--- src/rtl/cpu_bus_mux.sv ---
// CPU bus multiplexer: address/control frame over 8 pins, data on uio.
// Optional data-phase timeout is built when BUS_TIMEOUT_EN is defined.
module cpu_bus_mux #(
  parameter int WAIT_MAX = 15
) (
  input  logic        clk,
  input  logic        rst_n,
  input  logic        cpu_req,
  input  logic        cpu_rnw,
  input  logic [10:0] cpu_addr,
  input  logic [7:0]  cpu_wdata,
  output logic [7:0]  cpu_rdata,
  output logic        cpu_ack,
  input  logic        ext_rdy,
  output logic [7:0]  pin_out,
  input  logic [7:0]  pin_uio_in,
  output logic [7:0]  pin_uio_out,
  output logic [7:0]  pin_uio_oe,
  output logic        bus_err
);

  typedef enum logic [1:0] {
    IDLE   = 2'd0,
    ADDR_A = 2'd1,
    ADDR_B = 2'd2,
    DATA   = 2'd3
  } state_t;

  state_t      state;
  state_t      state_nx;
  logic [10:0] addr_q;
  logic [10:0] addr_nx;
  logic        rnw_q;
  logic        rnw_nx;
  logic [7:0]  wdata_q;
  logic [7:0]  wdata_nx;
  logic        done;
  logic        tmo;
  logic        ack_nx;
  logic [7:0]  rdata_nx;
  logic [7:0]  pin_nx;
  logic [7:0]  oe_nx;
  logic [7:0]  uo_nx;

  if (WAIT_MAX < 1 || WAIT_MAX > 15) begin : g_wait_max_range
    $error("WAIT_MAX must be 1..15");
  end

`ifdef BUS_TIMEOUT_EN
  localparam logic [3:0] WAIT_LIM = 4'(WAIT_MAX);

  logic [3:0] wait_cnt;
  logic [3:0] cnt_nx;
  logic       err_q;
  logic       err_nx;

  assign bus_err = err_q;
`else
  assign bus_err = 1'b0;
`endif

  // Next state, request latching and data-phase completion.
  always_comb begin
    state_nx = state;
    addr_nx  = addr_q;
    rnw_nx   = rnw_q;
    wdata_nx = wdata_q;
    done     = 1'b0;
    tmo      = 1'b0;
`ifdef BUS_TIMEOUT_EN
    cnt_nx   = wait_cnt;
    err_nx   = err_q;
`endif
    unique case (state)
      IDLE: begin
        if (cpu_req) begin
          addr_nx  = cpu_addr;
          rnw_nx   = cpu_rnw;
          wdata_nx = cpu_wdata;
          state_nx = ADDR_A;
        end
      end
      ADDR_A: state_nx = ADDR_B;
      ADDR_B: begin
        state_nx = DATA;
`ifdef BUS_TIMEOUT_EN
        cnt_nx   = 4'd0;
`endif
      end
      DATA: begin
        if (ext_rdy) begin
          done = 1'b1;
        end
`ifdef BUS_TIMEOUT_EN
        else begin
          cnt_nx = wait_cnt + 4'd1;
          if (cnt_nx == WAIT_LIM) begin
            tmo    = 1'b1;
            done   = 1'b1;
            err_nx = 1'b1;
          end
        end
`endif
      end
      default: state_nx = IDLE;
    endcase
    if (done) begin
      state_nx = IDLE;
    end
    ack_nx   = done;
    rdata_nx = cpu_rdata;
    if (done && rnw_q) begin
      rdata_nx = tmo ? 8'hFF : pin_uio_in;
    end
  end

  // Pin frame for the state being entered, so pins are registered.
  always_comb begin
    pin_nx = 8'h00;
    oe_nx  = 8'h00;
    uo_nx  = 8'h00;
    unique case (1'b1)
      (state_nx == ADDR_A): begin
        pin_nx = {1'b1, addr_nx[6:0]};
      end
      (state_nx == ADDR_B): begin
        pin_nx = {2'b01, rnw_nx, 1'b0, addr_nx[10:7]};
      end
      (state_nx == DATA): begin
        pin_nx = {2'b00, rnw_nx, 1'b1, addr_nx[10:7]};
        if (!rnw_nx) begin
          oe_nx = 8'hFF;
          uo_nx = wdata_nx;
        end
      end
      default: begin
        pin_nx = 8'h00;
      end
    endcase
  end

  // State and latched request.
  always_ff @(posedge clk or negedge rst_n) begin
    if (!rst_n) begin
      state   <= IDLE;
      addr_q  <= 11'd0;
      rnw_q   <= 1'b0;
      wdata_q <= 8'h00;
    end else begin
      state   <= state_nx;
      addr_q  <= addr_nx;
      rnw_q   <= rnw_nx;
      wdata_q <= wdata_nx;
    end
  end

  // Registered pin and CPU-side outputs.
  always_ff @(posedge clk or negedge rst_n) begin
    if (!rst_n) begin
      pin_out     <= 8'h00;
      pin_uio_oe  <= 8'h00;
      pin_uio_out <= 8'h00;
      cpu_ack     <= 1'b0;
      cpu_rdata   <= 8'h00;
    end else begin
      pin_out     <= pin_nx;
      pin_uio_oe  <= oe_nx;
      pin_uio_out <= uo_nx;
      cpu_ack     <= ack_nx;
      cpu_rdata   <= rdata_nx;
    end
  end

`ifdef BUS_TIMEOUT_EN
  // Data-phase wait counter and sticky timeout flag.
  always_ff @(posedge clk or negedge rst_n) begin
    if (!rst_n) begin
      wait_cnt <= 4'd0;
      err_q    <= 1'b0;
    end else begin
      wait_cnt <= cnt_nx;
      err_q    <= err_nx;
    end
  end
`endif

endmodule

--- config.mk ---
export PLATFORM = asap7
export DESIGN_NAME = cpu_bus_mux
export DESIGN_NICKNAME = d
export VERILOG_FILES = /design/src/rtl/cpu_bus_mux.sv
export SDC_FILE = /design/constraint.sdc
export NUM_CORES = 1
export LEC_CHECK = 0
export BUFFER_PORTS_ARGS = -buffer_cell BUFx2_ASAP7_75t_R
export CAP_MARGIN = 20
export CORE_ASPECT_RATIO = 1.1
export CORE_UTILIZATION = 40
export CORNER = BC
export DETAILED_ROUTE_END_ITERATION = 8
export GPL_TIMING_DRIVEN = 0
export PLACE_DENSITY_LB_ADDON = 0.05
export SLEW_MARGIN = 20
export SYNTH_ARGS = -nofsm -noshare
export SYNTH_HDL_FRONTEND = slang
export SYNTH_SLANG_ARGS = --single-unit
export TNS_END_PERCENT = 30
--- constraint.sdc ---
# times in ps, capacitances in fF
create_clock -name clk -period 320 [get_ports clk]
set_clock_uncertainty 15 [all_clocks]
set_input_delay 16 -clock clk [delete_from_list [all_inputs] [get_ports clk]]
set_output_delay 16 -clock clk [all_outputs]
set_load 5 [all_outputs]
==> results, run 1 <==
- The flow ran to the end, and the final reports show no timing, DRC or antenna violations.
- The number of flip-flops and latches in the synthesized netlist is 41.
- The clock latency reported for the late side of the worst-skew pair is 39 ps.
- Counting instances in the post-synthesis netlist gives the leading cell types as 41 x DFFASRHQNx1_ASAP7_75t_R, 35 x INVx1_ASAP7_75t_R, 21 x OA21x2_ASAP7_75t_R, 9 x BUFx2_ASAP7_75t_R, 9 x NAND2x1_ASAP7_75t_R.
- TritonCTS built the clock tree.
- The minimum period implied by the final worst setup slack is 183.5 ps.
- The CTS clock-pin slew for the worst setup and hold paths is 26 ps.
- The number of buffers inserted to repair setup after CTS is 0.
- The combined area of all synthesized cells is around 26 sq um.
- Among all flip-flop cells after synthesis, the most frequent one is DFFASRHQNx1_ASAP7_75t_R.
- The slack of the critical path is approximately 140 ps.
- The H-tree was split into 2 levels.
- The post-route clock period utilization is 57.33%.
- The post-synthesis instance total is roughly 160.
- The number of different library cells used by synthesis comes to 24.
- The remaining antenna violation count after routing is 0.
- The buffer depth of the longest clock path is 2.
- The final-layout worst hold slack is roughly 4.2 ps.
- The proportion of layout cells with a drive suffix above 1 is 56.07%.
- The share of the Yosys chip area taken by registers is 59.65%.
- The number of hold-slack violations in the final timing report is 0.
- Measured along the y axis, the die boundary spans 10.47 um.
- The routed layout has about 2,100 vias.
- The net count of the finished layout is 378.
- Summed over all layers, the global routing overflow is 0.
- The number of pins exceeding their max-slew limit in the final report came to 0.
- The maximum fanout encountered on the critical timing path is 10.
- By startpoint and endpoint, the worst setup path is classified as register to register.
- The cell chosen for the clock root is BUFx2_ASAP7_75t_R.
- Detailed placement finished with a half-perimeter wire length of 359.6 um.
- The floorplan has 31 rows.
- The starting density of the core is 40.59%.
- The first routing iteration left 29 violations.
- The internal portion of the total power is 0.6241 mW.
- The clock network accounts for 10.4% of the total power.
- The total power consumption of the routed design is between 1 and 1.5 mW.
- The kind of start point of the critical path is a register.
- For this design the total switching power over the nets is approximately 0.4 mW.
- The clock net in this run drives a total of 41 sinks.
- The total negative slack is 0 ps.
- The fraction of registers with async set/reset is 100.0%.
- OpenSTA, run right after detailed placement, puts the worst setup slack at around 150 ps.
- The number of diodes is 0.
- The number of global-route vias before repair is 2,118.
- Of the total power, the share spent switching nets is 39.15%.
- The width of the chip is 9.695 um.
- Registers take around 16 sq um.
- The mean number of vias per cell is 5.059.
- The first global-routing pass estimated 911 um of wire.
- Yosys attributes the largest share of cell area to DFFASRHQNx1_ASAP7_75t_R 60%, OA21x2_ASAP7_75t_R 8.2%, INVx1_ASAP7_75t_R 5.9%.
- Setup repair after global routing left no endpoint under its margin.
- The max-capacitance violation count is 0.
- The total global routing track utilization is 6.767%.
- In this run, CTS created clock tree buffers numbering 5.
- The top cell type by area accounts for 59.65% of the synthesized area.
- At the worst endpoint, the arrival time is 195 ps.
- The post-detailed-placement cell area is 34.28 sq um.
- The multi-input logic area is 7.232 sq um.
- The die covers 101.5 sq um.
- The power per unit of standard cell area is 25,470 nW/um^2.
- The core region is 64.18 sq um.
- The detailed-routing iteration count for the pre-antenna-repair pass is 3.
- The headroom to the max-slew limit is 61.06%.
- The setup-violating endpoint count in the final report is 0.
- Fill cells in the final layout number 388.
- The actual transition at the worst max-transition pin is 124.6 ps.
- The count of buffers added on input and output ports is 64.
- The average detailed-routed wire length per instance is 1.275 um.
- The largest total area in the synthesized netlist belongs to DFFASRHQNx1_ASAP7_75t_R.
- Sequential cells burn between 30% and 40% of the power.
- Static timing analysis puts the maximum clock frequency at 5451 MHz.
- From synthesis to final layout, the design area changed by 54.56%.
- The congestion estimate from routability-driven global placement came to 0.5331.
- By instance count, the leading cell after synthesis is DFFASRHQNx1_ASAP7_75t_R.
- The post-layout instance area is 40.27 sq um.
- The routed wire length is approximately 520 um.
- The path class of the tightest hold or removal check is input port to register.
- The analysis attributes to cell leakage a power of 18.71 nW.
- Entering global routing, the biggest net connects 40 pins.
- The worst ir drop on vdd is 3.722 mV.
- For this run, the number of Yosys warnings is 1.
- At the worst endpoint, the required time is 332 ps.
- In this run the mean area of a mapped cell was 0.1608 sq um.
- Combinational logic burns 53.4% of the power.
- For this run, design rule violations remaining after detail routing come to 0.
- 66 I/O pins were placed.
- The critical path endpoint category is a register.
## repair_timing
item	in CTS	in global routing
hold buffers	73	0
hold endpoints to repair	71	0
setup endpoints to repair	0	0
gates resized for setup	0	0
## critical path, stage by stage (launching register included)
cell	delay, ps
DFFASRHQNx1_ASAP7_75t_R	64
NAND3x2_ASAP7_75t_R	24
BUFx6f_ASAP7_75t_R	21
BUFx12f_ASAP7_75t_R	16
OA21x2_ASAP7_75t_R	16
BUFx2_ASAP7_75t_R	13
## cells by family after synthesis
logic type | Yosys count | share of synthesized area [%]
buffers and inverters | 52 | 12.26
flip-flops | 41 | 59.65
AO/OA/AOI/OAI | 39 | 16.51
AND/OR/NAND/NOR | 28 | 11.25
other | 2 | 0.3358
## layout by cell type (no fill, tap or decap), types with 2 or more instances in the layout
master	instances
BUFx2_ASAP7_75t_R	151
DFFASRHQNx1_ASAP7_75t_R	41
TIEHIx1_ASAP7_75t_R	41
INVx1_ASAP7_75t_R	35
OA21x2_ASAP7_75t_R	21
NAND2x1_ASAP7_75t_R	9
AOI21x1_ASAP7_75t_R	8
OR5x1_ASAP7_75t_R	8
AO32x1_ASAP7_75t_R	5
OR2x2_ASAP7_75t_R	4
BUFx6f_ASAP7_75t_R	3
AO21x1_ASAP7_75t_R	3
AND2x2_ASAP7_75t_R	3
BUFx3_ASAP7_75t_R	2
INVx3_ASAP7_75t_R	2
## area by class of cell
cell class                      count  share of cell area, %
Buffer                             15                  3.802
Clock buffer                        6                  1.484
Clock inverter                      1                 0.1810
Inverter                           37                  4.127
Multi-Input combinational cell     67                  17.96
Sequential cell                    41                  38.60
Tap cell                           62                  4.489
Tie cell                           42                  4.562
Timing Repair Buffer              137                  24.80
## per-layer routing
layer  share of wire (%)  global-route usage (%)  wire length [um]  vias up
M3                    51                   14.60               266      127
M4                   8.5                   2.696                44       44
M1                     -                       -                 -      834
M6                     0                       0                 0        0
M5                   6.0                   2.696                31        0
M7                     0                       0                 0        -
M2                    34                   13.04               179     1059
## power by group through the flow
stage	clock (mW)	sequential [mW]	combinational, mW
floorplan	0	0.373	0.373
global placement	0	0.378	0.486
detailed placement	0	0.379	0.487
CTS	0.108	0.372	0.550
global route	0.113	0.377	0.572
finish	0.106	0.372	0.548
## sequential cells by signal, indices dropped and copies added (netlist names)
| register | cells |
|---|---|
| cpu_rdata | 8 |
| pin_out | 8 |
| pin_uio_out | 8 |
| wdata_q | 8 |
| addr_q | 4 |
| state | 2 |
| cpu_ack | 1 |
| pin_uio_oe | 1 |
| rnw_q | 1 |
## through the flow
step                utilization (%)  instances
floorplan                         -        202
global placement              53.41        328
detailed placement            53.41        328
CTS                           62.74        408
global route                  62.74        408
finish                        62.74        408
## final timing paths
check,startpoint,to,slack (ps),cells past startpoint
worst max-delay path,state[1],wdata_q[5],137,5
worst min-delay path,cpu_req,pin_out[6],4,4
worst max register to register,state[1],wdata_q[5],137,5
worst min register to register,wdata_q[0],pin_uio_out[0],24,1
max in group asynchronous,rst_n,pin_out[7],223,6
min in group asynchronous,rst_n,wdata_q[2],10,6
Power figures use the tool's default switching activity.
==> run 2: changes to the inputs <==
==> constraint.sdc (replaced) <==
# times in ps, capacitances in fF
create_clock -name clk -period 180 [get_ports clk]
set_clock_uncertainty 15 [all_clocks]
set_input_delay 9 -clock clk [delete_from_list [all_inputs] [get_ports clk]]
set_output_delay 9 -clock clk [all_outputs]
set_load 5 [all_outputs]
==> run 2 against run 1 <==
  * Sequential power rose by 74%
  * Sequential cell count unchanged
  * Clock-buffer cell count unchanged
  * Worst hold slack got worse by 2.3 ps
  * Cell count increased by 2.7%
  * Setup slack worse by 130 ps
  * Clock power is 79% higher
  * Highest routed layer unchanged
  * Critical endpoint is now cpu_rdata[3]
  * First-iteration DRC count fell by 21%
  * Largest power group unchanged
  * Global-route usage grew 0.30 points
  * Register-to-register slack worse by 130 ps
  * Via count grew 2.7%
==> results, run 2 (synthesis gave the netlist of run 1 again) <==
- The run finished with clean final reports.
- The worst reg-to-reg path cell count is 3 (-2).
- The remaining antenna violation count after routing is 0 (unchanged).
- The area of the core region is 64.18 sq um (unchanged).
- The proportion of layout cells with a drive suffix above 1 was 57.42% (+1.4 points).
- The worst register-to-register path begins at state[0].
- The final-layout worst hold slack came to 1.838 ps (-2.327 ps).
- The power per unit of standard cell area was 44,420 nW/um^2 (+74%).
- The kind of start point of the critical path is a register.
- The static leakage is 19.31 nW (+3.2%).
- The maximum fanout encountered on the critical timing path is 8 (-2).
- The total global routing track utilization was 7.068% (+0.30 points).
- The number of buffers and inverters on the critical path came to 1 (-2).
- The post-cts sizing count is 0 (unchanged).
- The setup-violating endpoint count in the final report is 0 (unchanged).
- The fraction of power spent switching nets was 39.17% (about the same).
- The cell family contributing the most delay on the critical path is flip-flops.
- The cell depth of the worst setup path is 3 (-2).
- The clock buffer count from CTS is 5 (unchanged).
- The top cell types in the final layout, fill and taps aside, are 160 x BUFx2_ASAP7_75t_R, 41 x DFFASRHQNx1_ASAP7_75t_R, 41 x TIEHIx1_ASAP7_75t_R.
- The relative area change from synthesis to final layout is 57.98%.
- The total power consumption of the routed design is 1.828 mW (+78%).
- The number of pins exceeding their max-slew limit in the final report came to 0 (unchanged).
- The actual transition at the worst max-transition pin is 132.3 ps (+7.680 ps).
- The worst ir drop on vdd is 7.910 mV (+110%).
- The total negative slack was 0 ps (unchanged).
- The post-route clock period utilization is 94.93% (+38 points).
- The sum of net half-perimeters after detailed placement is 359.6 um (unchanged).
- The wire length of the first global-routing pass was 942 um (+3.4%).
- The count of routing violations after the opening detailed-route iteration is 23 (-21%).
- The die height is 10.47 um (unchanged).
- The cell chosen for the clock root is BUFx2_ASAP7_75t_R.
- The width of the chip is 9.695 um (unchanged).
- The sink count of the clock tree is 41 (unchanged).
- The count of filler cells inserted in the layout is 388 (unchanged).
- STA classifies the critical path endpoint as a register.
- The row count was 31 (unchanged).
- The starting density of the core was 40.59% (unchanged).
- The signal on the critical path passes through INVx1 > AND4x2 > OA21x2.
- The critical path's largest stage delay is 63 ps (about the same).
- The average detailed-routed wire length per instance is 1.310 um (+2.8%).
- The final net count is 389 (+2.9%).
- The cell internal power dissipation is 1.112 mW (+78%).
- The master of the slowest instance on the critical path is DFFASRHQNx1_ASAP7_75t_R.
- The number of diodes is 0 (unchanged).
- The level count of the clock H-tree was 2 (unchanged).
- The minimum period implied by the final worst setup slack is 170.9 ps (-12.60 ps).
- The worst reg2reg path endpoint is cpu_rdata[3].
- The post-layout utilization of the core came to 64.13% (+1.4 points).
- The number of buffer cells added on primary ports came to 64 (unchanged).
- The headroom to the max-slew limit is 58.66% (-2.4 points).
- The buffer depth of the longest clock path was 2 (unchanged).
- The number of global-route vias before repair is 2,178 (+2.8%).
- The fraction of power consumed by sequential logic is 35.3% (-0.9 points).
- The register-to-register setup slack is 9 ps (-127 ps).
- The post-detailed-placement cell area is 34.28 sq um (unchanged).
- The global placement routability congestion is 0.5331 (unchanged).
- The clock network fraction of design power is 10.4% (about the same).
- The remaining routing DRC violations is 0 (unchanged).
- The full die area is 101.5 sq um (unchanged).
- The highest achievable clock rate is 5852 MHz (+7.4%).
- The critical path launch point is state[0].
- The data arrival time of the worst path came to 183 ps (-13 ps).
- The mean number of vias per cell is 5.057 (about the same).
- The required time reported for the critical path endpoint is 192 ps (-140 ps).
- The CTS tree is built.
- The min-delay analysis places its worst path in the category input port to register.
- Setup repair after global routing left no endpoint under its margin.
- The critical path class is register to register.
- The leading cell type in the layout, fill and taps excluded is BUFx2_ASAP7_75t_R.
- The count of pins on the block boundary is 66 (unchanged).
- The switching power total came to 0.7162 mW (+78%).
- The detailed-routing iteration count for the pre-antenna-repair pass was 3 (unchanged).
- The total via count after detailed routing is 2,119 (+2.7%).
- Following the worst setup path forward leads to its endpoint at cpu_rdata[3].
- The remaining global-route overflow is 0 (unchanged).
- The CTS clock-pin slew for the worst setup and hold paths is 28 ps (+2 ps).
- The routed wire length was 549 um (+5.6%).
- The max-capacitance violation count is 0 (unchanged).
- The clock latency reported for the late side of the worst-skew pair came to 39 ps (about the same).
- The proportion of power drawn by combinational gates is 54.3% (+0.9 points).
- The number of hold-slack violations in the final timing report is 0 (unchanged).
- The largest net degree at the start of global routing is 42 (+5.0%).
- The post-layout instance area came to 41.16 sq um (+2.2%).
-- run 2: worst min-delay path by stage --
stage	to	cells past startpoint	startpoint	slack, ps
after floorplan	addr_q[10]	0	rst_n	-23
after global placement	pin_out[3]	2	cpu_addr[3]	8
after detailed placement	pin_out[1]	2	cpu_addr[1]	8
after CTS	pin_uio_out[3]	3	rst_n	0.03
after global routing	wdata_q[3]	5	cpu_wdata[3]	0.1
final	wdata_q[3]	5	cpu_wdata[3]	2
-- run 2: routing by layer --
metal  share of wire [%]  global-route usage, %  routed length [um]  vias up
M1                     -                      -                   -      856
M2                    33                  12.69                 179     1111
M3                    52                  15.49                 284      106
M4                   8.6                  3.165                  47       46
M5                   6.9                  3.194                  38        0
M6                     0                      0                   0        0
M7                     0                      0                   0        -
-- run 2: final cells by class --
| type | instances | area [sq um] | share of cell area, % |
|---|---|---|---|
| Clock inverter | 1 | 0.07290 | 0.1771 |
| Timing Repair Buffer | 148 | 10.88 | 26.43 |
| Tie cell | 42 | 1.837 | 4.463 |
| Tap cell | 62 | 1.808 | 4.392 |
| Sequential cell | 41 | 15.54 | 37.76 |
| Buffer | 15 | 1.531 | 3.719 |
| Inverter | 37 | 1.662 | 4.038 |
| Multi-Input combinational cell | 67 | 7.232 | 17.57 |
| Clock buffer | 6 | 0.5978 | 1.452 |
-- run 2: worst min-delay path, cell delays in order --
cell and delay (ps):
BUFx2_ASAP7_75t_R 10, BUFx2_ASAP7_75t_R 12, BUFx2_ASAP7_75t_R 12, OA21x2_ASAP7_75t_R 15, BUFx2_ASAP7_75t_R 12
-- run 2: power groups by stage --
stage / Combinational [mW] / Clock [mW] / Sequential (mW)
floorplan: 0.663 / 0 / 0.664
global placement: 0.864 / 0 / 0.672
detailed placement: 0.866 / 0 / 0.673
CTS: 0.962 / 0.192 / 0.662
global route: 1.04 / 0.201 / 0.655
finish: 0.992 / 0.190 / 0.646
-- run 2: repair_timing --
action                                  in CTS  in global routing
hold buffers                                81                  1
endpoints found under the setup margin       0                 11
hold endpoints to repair                    81                  1
setup buffers                                0                  2
-- run 2: metrics by stage --
| step | setup slack, ps | instances |
|---|---|---|
| floorplan | 20.87 | 202 |
| global placement | 10.18 | 328 |
| detailed placement | 9.837 | 328 |
| CTS | 2.815 | 416 |
| global route | 4.152 | 419 |
| finish | 9.132 | 419 |
